`config.mk`:
```
export PLATFORM = asap7
export DESIGN_NAME = amiga_clock_gen
export DESIGN_NICKNAME = d
export VERILOG_FILES = /design/src/rtl/amiga_clock_gen.sv
export SDC_FILE = /design/constraint.sdc
export NUM_CORES = 1
export LEC_CHECK = 0
export ABC_AREA = 1
export BUFFER_PORTS_ARGS = -buffer_cell BUFx4_ASAP7_75t_R
export CELL_PAD_IN_SITES_DETAIL_PLACEMENT = 0
export CELL_PAD_IN_SITES_GLOBAL_PLACEMENT = 1
export CORE_MARGIN = 1
export CORE_UTILIZATION = 49
export CORNER = BC
export DETAILED_ROUTE_END_ITERATION = 8
export GPL_TIMING_DRIVEN = 1
export HOLD_SLACK_MARGIN = 8.0
export PLACE_DENSITY_LB_ADDON = 0.1
export SETUP_SLACK_MARGIN = 5.0
export SLEW_MARGIN = 10
export SYNTH_ARGS = -nofsm -noshare
export SYNTH_HDL_FRONTEND = slang
export SYNTH_SLANG_ARGS = --single-unit
```
`constraint.sdc`:
```
# times in ps, capacitances in fF
create_clock -name i_clk -period 400 [get_ports i_clk]
set_input_delay 80 -clock i_clk [delete_from_list [all_inputs] [get_ports i_clk]]
set_output_delay 80 -clock i_clk [all_outputs]
set_load 1 [all_outputs]
```
`src/rtl/amiga_clock_gen.sv`:
```
// amiga_clock_gen: master-clock derived colour-clock phases, E7M/CDAC pair,
// 6800-style E clock, stretched system reset with keyboard reset request and
// a genlock SYNC input. Every output is registered from the next-state values,
// so each output reflects the current phase count with no added lag.
module amiga_clock_gen #(
  parameter int PHASES = 4,
  parameter int STEP   = 2,
  parameter int EDIV   = 10,
  parameter int ELOW   = 6,
  parameter int RSTLEN = 16,
  parameter int KHOLD  = 8
) (
  input  logic              i_clk,
  input  logic              i_rst,
  input  logic              i_sync,
  input  logic              i_krst_n,
  output logic [PHASES-1:0] o_c,
  output logic [PHASES-1:0] o_c_n,
  output logic              o_e7m,
  output logic              o_cdac,
  output logic              o_e,
  output logic              o_e_rise,
  output logic              o_rsto_n
);

  localparam int PERIOD  = PHASES * STEP;
  localparam int HALF    = PERIOD / 2;
  localparam int QUARTER = PERIOD / 4;
  localparam int CW      = $clog2(PERIOD);
  localparam int CW1     = CW + 1;
  localparam int EW      = $clog2(EDIV);
  localparam int KW      = $clog2(KHOLD + 1);
  localparam int RW      = $clog2(RSTLEN + 1);

  localparam logic [CW-1:0] CNT_LAST = CW'(PERIOD - 1);
  localparam logic [CW-1:0] CNT_HALF = CW'(HALF);
  localparam logic [EW-1:0] E_LAST   = EW'(EDIV - 1);
  localparam logic [EW-1:0] E_LOW    = EW'(ELOW);
  localparam logic [KW-1:0] K_MAX    = KW'(KHOLD);
  localparam logic [KW-1:0] K_PRE    = KW'(KHOLD - 1);
  localparam logic [RW-1:0] R_LOAD   = RW'(RSTLEN);

  // Reject configurations the phase and E arithmetic cannot represent.
  if (PHASES < 2 || (PERIOD % 4) != 0 || ELOW < 1 || ELOW >= EDIV || KHOLD < 1 || RSTLEN < 1) begin : g_bad_cfg
    $error("amiga_clock_gen: illegal parameter combination");
  end

  // Phase k is high for the half period starting k*STEP counts after phase 0.
  function automatic logic [PHASES-1:0] f_phase(input logic [CW-1:0] cnt);
    logic [CW:0] w_d;
    f_phase = '0;
    for (int k = 0; k < PHASES; k++) begin
      if ({1'b0, cnt} >= CW1'(k * STEP)) begin
        w_d = {1'b0, cnt} - CW1'(k * STEP);
      end else begin
        w_d = {1'b0, cnt} + CW1'(PERIOD - k * STEP);
      end
      f_phase[k] = (w_d < CW1'(HALF));
    end
  endfunction

  // E7M runs at twice the phase rate: high for the first quarter of each half.
  function automatic logic f_e7m(input logic [CW-1:0] cnt);
    logic [CW-1:0] w_m;
    w_m   = (cnt >= CNT_HALF) ? (cnt - CNT_HALF) : cnt;
    f_e7m = (w_m < CW'(QUARTER));
  endfunction

  logic [CW-1:0] r_cnt;
  logic          r_run;
  logic [EW-1:0] r_ecnt;
  logic          r_ks1;
  logic          r_ks2;
  logic [KW-1:0] r_kcnt;
  logic [RW-1:0] r_rcnt;

  logic [CW-1:0] w_cnt_nxt;
  logic          w_run_nxt;
  logic          w_tick;
  logic [EW-1:0] w_ecnt_nxt;
  logic [KW-1:0] w_kcnt_nxt;
  logic          w_ktrig;
  logic [RW-1:0] w_rcnt_nxt;

  // Next-state for phase, E, keyboard-hold and reset-stretch counters.
  // r_run suppresses the mid-period tick until the first wrap (or SYNC)
  // after reset, so the first tick lands on a full-period boundary.
  always_comb begin
    w_cnt_nxt  = r_cnt + 1'b1;
    w_run_nxt  = r_run;
    w_tick     = 1'b0;
    w_ecnt_nxt = r_ecnt;
    w_kcnt_nxt = r_kcnt;
    w_ktrig    = 1'b0;
    w_rcnt_nxt = r_rcnt;

    if (i_sync || (r_cnt == CNT_LAST)) begin
      w_cnt_nxt = '0;
    end

    w_tick = (w_cnt_nxt == '0) || (r_run && (w_cnt_nxt == CNT_HALF));
    if (w_cnt_nxt == '0) begin
      w_run_nxt = 1'b1;
    end

    if (w_tick) begin
      w_ecnt_nxt = (r_ecnt == E_LAST) ? '0 : (r_ecnt + 1'b1);
    end

    // Saturating at KHOLD gives exactly one trigger per key press.
    if (r_ks2) begin
      w_kcnt_nxt = '0;
    end else if (w_tick && (r_kcnt != K_MAX)) begin
      w_kcnt_nxt = r_kcnt + 1'b1;
      w_ktrig    = (r_kcnt == K_PRE);
    end

    if (w_ktrig) begin
      w_rcnt_nxt = R_LOAD;
    end else if (w_tick && (r_rcnt != '0)) begin
      w_rcnt_nxt = r_rcnt - 1'b1;
    end
  end

  // Internal counter state and the keyboard request synchroniser.
  always_ff @(posedge i_clk or posedge i_rst) begin
    if (i_rst) begin
      r_cnt  <= '0;
      r_run  <= 1'b0;
      r_ecnt <= '0;
      r_ks1  <= 1'b1;
      r_ks2  <= 1'b1;
      r_kcnt <= '0;
      r_rcnt <= R_LOAD;
    end else begin
      r_cnt  <= w_cnt_nxt;
      r_run  <= w_run_nxt;
      r_ecnt <= w_ecnt_nxt;
      r_ks1  <= i_krst_n;
      r_ks2  <= r_ks1;
      r_kcnt <= w_kcnt_nxt;
      r_rcnt <= w_rcnt_nxt;
    end
  end

  // Output registers decoded from next-state so they track the counters exactly.
  always_ff @(posedge i_clk or posedge i_rst) begin
    if (i_rst) begin
      o_c      <= f_phase('0);
      o_c_n    <= ~f_phase('0);
      o_e7m    <= 1'b1;
      o_cdac   <= 1'b0;
      o_e      <= 1'b0;
      o_e_rise <= 1'b0;
      o_rsto_n <= 1'b0;
    end else begin
      o_c      <= f_phase(w_cnt_nxt);
      o_c_n    <= ~f_phase(w_cnt_nxt);
      o_e7m    <= f_e7m(w_cnt_nxt);
      o_cdac   <= ~f_e7m(w_cnt_nxt);
      o_e      <= (w_ecnt_nxt >= E_LOW);
      o_e_rise <= w_tick && (w_ecnt_nxt == E_LOW);
      o_rsto_n <= (w_rcnt_nxt == '0);
    end
  end

endmodule

```
Yosys cells after proc, flatten, opt, wreduce, memory -nomap -nowiden
Cells that the tools add are included.
{"block": "classes", "add_sub_neg": 11, "order_cmp": 10, "eq_ne": 6, "muxes": 13, "n_bitwise": 2, "reduce_logical": 10}
{"operator": "$mux W4", "count": 7}
{"operator": "$lt A4 B3 Y1 const B", "count": 3}
{"operator": "$mux W5", "count": 2}
{"operator": "$ge A3 B3 Y1 const B", "count": 3}
{"operator": "$add A3 B3 Y4 const B", "count": 2}
{"operator": "$add A4 B1 Y4 const B", "count": 2}
{"operator": "$eq A4 B3 Y1 const B", "count": 2}
{"operator": "$sub A3 B3 Y4 const B", "count": 2}
{"operator": "$eq A3 B3 Y1 const B", "count": 2}
{"operator": "$mux W3", "count": 2}
{"operator": "$logic_not A5 Y1", "count": 1}
{"operator": "$reduce_bool A5 Y1", "count": 1}
{"operator": "$sub A5 B1 Y5 const B", "count": 1}
{"operator": "$add A3 B2 Y4 const B", "count": 1}
{"operator": "$eq A4 B4 Y1 const B", "count": 1}
{"operator": "$ge A4 B3 Y1 const B", "count": 1}
{"operator": "$logic_and A1 B1 Y1", "count": 4}
{"operator": "$ne A4 B4 Y1 const B", "count": 1}
{"operator": "$not A4 Y4", "count": 1}
{"operator": "$sub A3 B2 Y4 const B", "count": 1}
{"operator": "$add A3 B1 Y3 const B", "count": 1}
{"operator": "$ge A3 B2 Y1 const B", "count": 1}
{"operator": "$logic_not A3 Y1", "count": 1}
{"operator": "$lt A3 B2 Y1 const B", "count": 1}
{"operator": "6 further kinds", "count": 8}
{"block": "word_totals", "reg_bits": 32, "input_bits": 4, "out_inout_bits": 13}

Logic depth before layout (Yosys ltp)
Gate-level depths: netlist (run 1).
{"block": "depth", "ltp_word": 11, "ltp_mapped": 8, "depth_no_buf": 8}

Worst setup path after synthesis (run 1)
No wires, ideal clock.
{"block": "synth_path", "path_kind": "input -> register", "from": "input i_sync", "to": "register r_kcnt[3]", "setup_time_ps": 14.7, "t_arrival_ps": 207.7, "required_time_ps": 385.3, "slack_ps": 177.6, "path_stages": 7, "n_path_buf": 0, "cell_sequence": "AOI21x1 > NAND3x1 > OAI21x1 > NAND2x1 > NAND2x1 > AND2x2 > OA21x2"}
{"block": "synth_via", "elab_chain_cells": 7, "elab_cells_between_ends": 8, "classes_between": "eq/ne (1); mux (1); reduce/logical (6)"}
{"element": "start: declaration", "line_no": "15", "text": "input logic i_sync,"}
{"element": "$logic_or A1 B1 Y1 *", "line_no": "97", "text": "if (i_sync || (r_cnt == CNT_LAST)) begin"}
{"element": "$mux W3 *", "line_no": "97"}
{"element": "$eq A3 B3 Y1", "line_no": "101", "text": "w_tick = (w_cnt_nxt == '0) || (r_run && (w_cnt_nxt == CNT_HALF));"}
{"element": "$logic_and A1 B1 Y1", "line_no": "101"}
{"element": "$logic_or A1 B1 Y1 *", "line_no": "101"}
{"element": "$logic_and A1 B1 Y1 *", "line_no": "113", "text": "end else if (w_tick && (r_kcnt != K_MAX)) begin"}
{"element": "$reduce_bool A2 Y1 (no line) *"}
{"element": "end signal: assignment", "line_no": "141", "text": "r_kcnt <= w_kcnt_nxt;"}
{"element": "end: declaration", "line_no": "74", "text": "logic [KW-1:0] r_kcnt;"}
Every way passes the cells marked *; elsewhere a longest branch is shown, timed or not.
A chain may end at the register's enable or synchronous reset.

Worst setup path after layout (run 1)
{"block": "layout_path", "from": "register r_cnt[0]", "to": "register r_kcnt[3]"}
{"block": "layout_via", "elab_chain_cells": 8, "elab_cells_between_ends": 10, "classes_between": "add/sub (1); eq/ne (2); mux (1); reduce/logical (6)"}
{"element": "start: declaration", "line_no": "69", "text": "logic [CW-1:0] r_cnt;"}
{"element": "start signal: assignment", "line_no": "136", "text": "r_cnt <= w_cnt_nxt;"}
{"element": "branches (longest 2 deep; another with $add A3 B1 Y3)"}
{"element": "$mux W3 *", "line_no": "97"}
{"element": "$eq A3 B3 Y1", "line_no": "101"}
{"element": "$logic_and A1 B1 Y1", "line_no": "101"}
{"element": "$logic_or A1 B1 Y1 *", "line_no": "101"}
{"element": "$logic_and A1 B1 Y1 *", "line_no": "113"}
{"element": "$reduce_bool A2 Y1 (no line) *"}
Every way passes the cells marked *.

==> results of run 1 <==
power by group through the flow:
stage / Sequential (mW) / Clock [mW] / Combinational [mW]
after global routing: 0.143 / 0.0416 / 0.163
after detailed placement: 0.145 / 0 / 0.156
after CTS: 0.142 / 0.0387 / 0.157
after global placement: 0.144 / 0 / 0.155
final: 0.141 / 0.0379 / 0.156
after floorplan: 0.141 / 0 / 0.134
stage by stage:
step	std cells	area, µm²
final	216	23.2
after global routing	216	23.2
after CTS	216	23.2
after detailed placement	213	23.0
after global placement	213	23.0
after floorplan	158	20.4
synthesized netlist by cell type:
cell type and n:
OR2x2 1, NOR3x1 1, INVx2 1, DFFASRHQNx1 26, AND4x2 1, AND4x1 2, NOR2x1 16, OAI21x1 5
AND5x1 1, NAND2x1 8, NAND3x1 2, OR2x4 1, TIEHIx1 1, OR3x1 1, OR5x1 1, AOI21x1 8
BUFx2 5, OA31x2 1, OA21x2 6, XOR2x2 4, XNOR2x2 3, AND3x1 2, AO21x2 1, AO21x1 1
INVx1 28, AND2x2 6
state kept, by name, summed over array words and instances, names as in the netlist, 2 cells and up:
signal	flops
r_kcnt	4
r_cnt	2
r_rcnt	5
o_c	3
r_ecnt	4
routing by layer:
metal,GRT usage,share of wire,up-vias
M2,0.106,0.35,632
M6,0,0,0
M3,0.114,0.55,34
M5,0.0288,0.057,0
M7,0,0,-
M4,0.0165,0.038,19
M1,-,-,457
cell type report:
cell class	count	area (µm²)
fillers	204	13.7
flip-flops and latches	26	9.86
clock buffers	3	0.219
repair buffers	16	1.63
multi-input cells	72	7.79
tie cells	26	1.14
well taps	44	1.28
inverters	29	1.28
worst max-delay path by stage:
stage                  start   endpoint  slack [ps]
finish              r_cnt[0]  r_kcnt[3]         170
global route        r_cnt[0]  r_kcnt[3]         159
CTS                 r_cnt[0]  r_kcnt[3]         169
detailed placement    i_sync  r_kcnt[3]         146
global placement      i_sync  r_kcnt[3]         150
floorplan             i_sync  r_kcnt[3]         178
logic make-up (layout without fill, tap and decap cells):
logic type	count (synthesis)	count (layout)
other cells	1	26
buf+inv	34	48
xor+xnor	7	7
flops	26	26
simple gates	43	43
compound gates	22	22
critical path: cells and delay by family, from the launching register on:
| kind | cells | cell delay [ps] |
|---|---|---|
| and+or+nand+nor | 5 | 76 |
| AOI/OAI and AO/OA | 3 | 80 |
| DFF | 1 | 61 |
==> run_results.csv, run 1 <==
group,metric,value,unit
cts,path_clk_slew,29,ps
route,wl_per_cell,1.21,µm
setup_path,rr_startpoint,"r_cnt[0]",
route,m4_length,10,µm
cts,cts_hold_buffers,0,
yosys,synthSimpleGateAreaFrac,0.213,
floorplanning,die_w,8.28,µm
route,dr.pass1.iters,2,
pwr,p_per_area,14500,nW/µm²
route,ant_nets,0,
placed_design,port_buffers,16,
grt,gr-total-overflow,0,
layout,layout_common_cells,"28 x INVx1, 26 x DFFASRHQNx1, 26 x TIEHIx1",
hold_path,hold_class,"reg2reg",
setup_path,cp_max_fo,10,
layout,drive_gt1_frac,0.256,
yosys,synth-compound-area-share,0.131,
pwr,max-vdd-ir-drop,4470,µV
floorplanning,io_pins,17,
placed_design,routabilityCongestion,0.496,
route,wl_m3,144,µm
pwr,pwr-share-comb,0.465,
floorplanning,placementRows,22,
run_status,status,"finished, final reports clean",
pwr,p_clk_frac,0.113,
yosys,netlist_instances,133,
timing,hold_violations,0,
pwr,swShare,0.376,
timing,fin_crit_sh,0.574,
timing,setup_viol,0,
timing,clock_skew,3.22,ps
setup_path,path_cells,"NOR2x1 -> AOI21x1 -> NAND3x1 -> OAI21x1 -> NAND2x1 -> NAND2x1 -> AND2x2 -> OA21x2",
floorplanning,fp.dieH,8.28,µm
run,cap_violations,0,
yosys,ys_types,26,
layout,area_delta_synth_final,20.0,%
hold_path,min_path_cells,1,
cts,cts_made_buffers,3,
setup_path,slowest_delay,61,ps
setup_path,critPathRequiredTime,427,ps
hold_path,hold_start,"r_ks1",
yosys,seq_area_frac_synth,0.510,
timing,fmaxAchievable,4350,MHz
timing,final.setup.worst_slack,170,ps
setup_path,worstSetupEndpointType,"flop",
placed_design,preCtsSetupSlack,146,ps
yosys,synth_top_area_share,0.510,
layout,antenna_cells,0,
setup_path,cpMaxStageDelayCell,"DFFASRHQNx1",
cts,cts_sinks,26,
yosys,ys_ff_latch,26,
timing,period_needed,230,ps
cts,tritoncts,"built",
yosys,netlist_area,19.3,µm²
cts,worstSkewPairLatency,37,ps
setup_path,worst-setup-path-type,"reg2reg",
floorplanning,dieArea,68.6,µm²
grt,grt_pass1_vias,1167,
cts,clock-root-buffer,"BUFx2",
timing,tns,0,ps
timing,maxSlewHeadroom,0.470,
route,drt_wl_total,262,µm
timing,drv_slew,0,
route,num_vias,1142,
yosys,synth_area_leaders,"DFFASRHQNx1 51%, NOR2x1 7.2%, INVx1 6.3%, AOI21x1 4.8%, NAND2x1 3.6%",
grt,grt_pass1_wl,473,µm
yosys,yosys_warnings,1,
layout,final_common_cell,"INVx1",
pwr,leakagePower,10.7,nW
grt,track_usage,0.0543,
timing,max_slew.worst_pin.slew,170,ps
yosys,yosysTopAreaCell,"DFFASRHQNx1",
route,drt_iter0_markers,14,
setup_path,crit_arrival,257,ps
layout,final_nets,178,
yosys,syn_avg_cell_area,0.145,µm²
pwr,seqPwrFrac,0.422,
cts,clock_path_buffers,2,
floorplanning,core_area,36.9,µm²
cts,cts_setup_buffers,0,
pwr,total_power,0.335,mW
yosys,synth_xor_area_frac,0.0581,
timing,hold_ws,32.4,ps
layout,fin_util,0.629,
placed_design,hpwl,209,µm
pwr,power.switching,0.126,mW
yosys,synth_comb_area_leader,"simple AND/OR/NAND/NOR gates",
setup_path,cp-start-kind,"flop",
route,drt-m2-wl,92,µm
setup_path,r2r_slack,170,ps
hold_path,hold-path-endpoint,"r_ks2",
route,drc,0,
route,vias_per_cell,5.29,
pwr,power.internal,0.209,mW
floorplanning,start_util,0.524,
setup_path,crit_top_cell,"NAND2x1",
grt,grt_max_degree,27,
timing,rsz0062_at_grt,"false",
yosys,synth-adder-area-share,0,
cts,h-tree-depth,1,
setup_path,timing.rr.end,"r_kcnt[3]",
cts,cts_resized,0,
setup_path,rr_worst_depth,8,
Power figures use the tool's default switching activity.
==> run 2, diff against run 1 <==
--- a/config.mk
+++ b/config.mk
@@ -10,7 +10,7 @@
 export CELL_PAD_IN_SITES_DETAIL_PLACEMENT = 0
 export CELL_PAD_IN_SITES_GLOBAL_PLACEMENT = 1
 export CORE_MARGIN = 1
-export CORE_UTILIZATION = 49
+export CORE_UTILIZATION = 42
 export CORNER = BC
 export DETAILED_ROUTE_END_ITERATION = 8
 export GPL_TIMING_DRIVEN = 1
==> constraint.sdc (replaced) <==
# times in ps, capacitances in fF
create_clock -name i_clk -period 190 [get_ports i_clk]
set_input_delay 38 -clock i_clk [delete_from_list [all_inputs] [get_ports i_clk]]
set_output_delay 38 -clock i_clk [all_outputs]
set_load 1 [all_outputs]
==> run 2 against run 1 <==
Against the previous run: the flow now finishes with violations (negative setup slack); flip-flop and latch count stayed put; clock-buffer cell count is 1 higher; first-iteration DRC count is 21% lower.
==> run_results.csv, run 2 (synthesized netlist as in run 1, its figures left out) <==
group,metric,value,unit
pwr,seqPwrFrac,0.374,
grt,grt_max_degree,15,
timing,fmaxAchievable,5000,MHz
setup_path,critPathRequiredTime,215,ps
route,ant_nets,0,
grt,grt_pass1_vias,1203,
layout,final_nets,198,
timing,hold_ws,13.1,ps
floorplanning,die_w,8.78,µm
pwr,pwr-share-comb,0.488,
pwr,leakagePower,12.9,nW
cts,path_clk_slew,32,ps
route,m4_length,15,µm
timing,tns,-66.6,ps
layout,fin_util,0.583,
cts,tritoncts,"built",
layout,largest_registers,"r_rcnt (5), r_ecnt (4), r_kcnt (4)",
route,num_vias,1219,
floorplanning,io_pins,17,
timing,hold_violations,0,
floorplanning,placementRows,24,
cts,clock-root-buffer,"BUFx2",
route,vias_per_cell,5.06,
layout,n_fill_cell,234,
timing,setup_viol,12,
layout,antenna_cells,0,
layout,area_delta_synth_final,31.9,%
setup_path,worstSetupEndpointType,"flop",
setup_path,r2r_slack,-10,ps
timing,rsz0062_at_grt,"true",
setup_path,worst-setup-path-type,"reg2reg",
route,wl_per_cell,1.22,µm
placed_design,post-place-cells,232,
pwr,p_clk_frac,0.138,
timing,clock_skew,3.42,ps
placed_design,port_buffers,16,
route,dr.pass1.iters,2,
hold_path,hold_class,"in2reg",
route,wl_m3,159,µm
placed_design,preCtsSetupSlack,-7.87,ps
floorplanning,dieArea,77.2,µm²
layout,final_common_cell,"INVx1",
grt,track_usage,0.0519,
pwr,swShare,0.362,
route,drt-m2-wl,104,µm
route,drc,0,
floorplanning,fp.dieH,8.78,µm
hold_path,min_path_cells,2,
cts,h-tree-depth,1,
pwr,power.switching,0.280,mW
timing,maxSlewHeadroom,0.792,
pwr,power.internal,0.494,mW
run,cap_violations,0,
route,drt_wl_total,294,µm
placed_design,hpwl,240,µm
run_status,status,"finished with violations",
placed_design,routabilityCongestion,0.503,
layout,largest_register_ffs,5,
cts,cts_made_buffers,3,
setup_path,cp-start-kind,"flop",
layout,final_cell_area,25.5,µm²
placed_design,post_dp_cell_area,24.6,µm²
layout,instances_no_fill,241,
cts,worstSkewPairLatency,37,ps
route,drt_iter0_markers,11,
floorplanning,start_util,0.442,
timing,final.setup.worst_slack,-10.0,ps
setup_path,cp_max_fo,4,
pwr,p_per_area,30300,nW/µm²
timing,period_needed,200,ps
pwr,total_power,0.773,mW
layout,layout_common_cells,"28 x INVx1, 26 x DFFASRHQNx1, 26 x TIEHIx1",
cts,clock_path_buffers,2,
timing,fin_crit_sh,1.05,
pwr,max-vdd-ir-drop,5450,µV
cts,cts_sinks,26,
setup_path,crit_arrival,225,ps
grt,gr-total-overflow,0,
layout,top_register,"r_rcnt",
layout,drive_gt1_frac,0.352,
setup_path,rr_worst_depth,8,
timing,max_slew.worst_pin.slew,66.6,ps
timing,drv_slew,0,
run_status,violations,"negative setup slack",
floorplanning,core_area,43.7,µm²
route,highest_layer,"M5",
grt,grt_pass1_wl,509,µm
[run 2: cell count changes in the layout (fill, tap and decap cells not counted), sizes merged]
cell  delta
BUF     +21
[run 2: power by group through the flow]
stage | logic [mW] | clock network (mW) | registers [mW]
finish | 0.378 | 0.106 | 0.289
detailed placement | 0.362 | 0 | 0.296
floorplan | 0.284 | 0 | 0.298
CTS | 0.372 | 0.110 | 0.290
global route | 0.393 | 0.114 | 0.293
global placement | 0.360 | 0 | 0.295
[run 2: final cells by class]
type,count,area (µm²),share of cell area
multi-input cells,72,8.02,0.314
flip-flops and latches,26,9.86,0.387
inverters,29,1.28,0.0503
clock buffers,4,0.394,0.0154
tie cells,26,1.14,0.0446
well taps,48,1.40,0.0549
repair buffers,36,3.41,0.134
[run 2: critical path, cell delays in order (launching register included)]
cell	delay [ps]
DFFASRHQNx1	58
NOR2x1	13
AOI21x1	16
BUFx3	18
OA31x2	28
NOR2x2	12
NAND2x2	12
AND2x2	15
OA21x2	15
[run 2: worst paths after layout]
kind / end / startpoint
min in group asynchronous: o_c[3] / i_rst
hold / removal: r_ks1 / i_krst_n
setup reg to reg: r_kcnt[0] / r_cnt[0]
setup / recovery: r_kcnt[0] / r_cnt[0]
hold reg to reg: r_ks2 / r_ks1
max in group asynchronous: r_kcnt[3] / i_rst
[run 2: what timing repair did]
item / CTS / global route
gates resized for setup: 1 / 1
hold buffers: 1 / 1
endpoints found under the setup margin: 14 / 15
setup buffers: 3 / 0
pin swaps: 6 / 5
hold endpoints to repair: 1 / 1
[run 2: layer usage]
metal / vias to the layer above / GRT usage
M3: 49 / 0.110
M7: - / 0
M1: 498 / -
M4: 18 / 0.0118
M6: 0 / 0
M2: 654 / 0.105
M5: 0 / 0.0264
==> run 3, diff against run 2 <==
--- a/config.mk
+++ b/config.mk
@@ -9,13 +9,14 @@
 export BUFFER_PORTS_ARGS = -buffer_cell BUFx4_ASAP7_75t_R
 export CELL_PAD_IN_SITES_DETAIL_PLACEMENT = 0
 export CELL_PAD_IN_SITES_GLOBAL_PLACEMENT = 1
+export CORE_ASPECT_RATIO = 0.5
 export CORE_MARGIN = 1
 export CORE_UTILIZATION = 42
 export CORNER = BC
 export DETAILED_ROUTE_END_ITERATION = 8
 export GPL_TIMING_DRIVEN = 1
 export HOLD_SLACK_MARGIN = 8.0
-export PLACE_DENSITY_LB_ADDON = 0.1
+export PLACE_DENSITY = 0.75
 export SETUP_SLACK_MARGIN = 5.0
 export SLEW_MARGIN = 10
 export SYNTH_ARGS = -nofsm -noshare
==> run 3 against run 2 <==
Against the previous run: the flow still finishes with violations (negative setup slack); critical endpoint is now o_e; cell area is 0.69% lower; sequential power hardly changed; highest routed layer unchanged; sequential share of layout area is 0.27 points higher.
==> run_results.csv, run 3 (synthesized netlist as in run 1, its figures left out) <==
group,metric,value,unit
timing,max_slew.worst_pin.slew,84.1,ps
route,m4_length,14,µm
cts,h-tree-depth,1,
layout,layout_common_cells,"28 x INVx1, 26 x DFFASRHQNx1, 26 x TIEHIx1",
route,dr.pass1.iters,2,
timing,period_needed,205,ps
run,cap_violations,0,
layout,final_common_cell,"INVx1",
timing,fin_crit_sh,1.08,
placed_design,hpwl,246,µm
timing,hold_violations,0,
floorplanning,io_pins,17,
cts,path_clk_slew,33,ps
timing,final.setup.worst_slack,-14.5,ps
grt,grt_pass1_vias,1158,
route,wl_m3,147,µm
timing,clock_skew,4.43,ps
cts,worstSkewPairLatency,38,ps
cts,cts_made_buffers,3,
floorplanning,start_util,0.441,
cts,cts_resized,0,
placed_design,post_dp_cell_area,24.3,µm²
route,drc,0,
setup_path,worst-setup-path-type,"reg2reg",
timing,hold_ws,13.7,ps
grt,gr-total-overflow,0,
setup_path,worstSetupEndpointType,"flop",
route,drt_iter0_markers,9,
placed_design,port_buffers,16,
grt,track_usage,0.0523,
hold_path,hold_class,"in2reg",
route,drt_wl_total,300,µm
setup_path,cp-start-kind,"flop",
route,num_vias,1229,
grt,grt_pass1_wl,513,µm
cts,clock-root-buffer,"BUFx2",
placed_design,routabilityCongestion,0.479,
placed_design,preCtsSetupSlack,-11.2,ps
layout,largest_registers,"r_rcnt (5), r_ecnt (4), r_kcnt (4)",
floorplanning,die_w,11.6,µm
timing,rsz0062_at_grt,"true",
layout,antenna_cells,0,
layout,instances_no_fill,231,
placed_design,post-place-cells,220,
floorplanning,dieArea,78.8,µm²
floorplanning,fp.dieH,6.80,µm
cts,tritoncts,"built",
route,ant_nets,0,
cts,clock_path_buffers,2,
route,vias_per_cell,5.32,
setup_path,crit_arrival,228,ps
run_status,status,"finished with violations",
layout,final_cell_area,25.3,µm²
floorplanning,placementRows,17,
timing,maxSlewHeadroom,0.737,
pwr,leakagePower,13.0,nW
setup_path,critPathRequiredTime,214,ps
timing,tns,-87.5,ps
timing,fmaxAchievable,4890,MHz
cts,cts_sinks,26,
layout,final_nets,202,
floorplanning,core_area,43.9,µm²
run_status,violations,"negative setup slack",
pwr,p_per_area,30400,nW/µm²
timing,setup_viol,12,
route,wl_per_cell,1.30,µm
setup_path,r2r_slack,-15,ps
setup_path,cp_max_fo,6,
layout,n_fill_cell,258,
timing,drv_slew,0,
grt,grt_max_degree,15,
pwr,max-vdd-ir-drop,6430,µV
route,drt-m2-wl,127,µm
layout,drive_gt1_frac,0.360,
layout,area_delta_synth_final,31.0,%
layout,top_register,"r_rcnt",
layout,largest_register_ffs,5,
[run 3: changes by cell type in the layout (fill, tap and decap cells not counted), sizes merged]
| cell | delta |
|---|---|
| BUF | +4 |
[run 3: repair_timing]
action,in CTS,in global routing
setup endpoints to repair,16,16
hold endpoints to repair,1,1
pin swaps,10,6
hold buffers,1,1
setup buffers,4,3
[run 3: worst paths after layout]
check / from / endpoint / cells past startpoint
max: r_cnt[0] / o_e / 8
min: i_krst_n / r_ks1 / 2
max reg2reg: r_cnt[0] / o_e / 8
min reg2reg: r_ks1 / r_ks2 / 1
max in group asynchronous: i_rst / r_kcnt[0] / 3
min in group asynchronous: i_rst / o_rsto_n / 2
[run 3: area by class of cell]
cell class	instances	area, µm²	share of cell area
Timing Repair Buffer	40	3.76	0.149
Inverter	29	1.28	0.0507
Sequential cell	26	9.86	0.389
Tie cell	26	1.14	0.0449
Clock buffer	4	0.394	0.0155
Tap cell	34	0.991	0.0391
Multi-Input combinational cell	72	7.90	0.312
[run 3: per-stage QoR]
step / total power, mW / util
2_1_floorplan: 0.581 / -
3_3_place_gp: 0.660 / 0.555
3_5_place_dp: 0.665 / 0.555
4_1_cts: 0.776 / 0.572
5_1_grt: 0.800 / 0.577
6_report: 0.770 / 0.577
[run 3: power by group]
| group | internal (mW) | leakage [nW] | switching [mW] |
|---|---|---|---|
| Combinational | 0.200 | 9.75 | 0.174 |
| Sequential | 0.248 | 2.95 | 0.0414 |
| Clock | 0.0454 | 0.283 | 0.0608 |
[run 3: worst max-delay path, stage by stage, from the launching register on]
cell and delay (ps):
DFFASRHQNx1 58, BUFx3 21, OAI21x1 14, NAND3x1 12
OAI21x1 26, BUFx3 21, AO21x2 17, OAI21x1 9
NAND2x1 9
[run 3: routing by layer]
| metal | share of wire | up-vias | track usage |
|---|---|---|---|
| M4 | 0.047 | 17 | 0.0211 |
| M2 | 0.42 | 670 | 0.118 |
| M5 | 0.037 | 0 | 0.0168 |
| M1 | - | 506 | - |
| M6 | 0 | 0 | 0 |
| M7 | 0 | - | 0 |
| M3 | 0.49 | 36 | 0.101 |
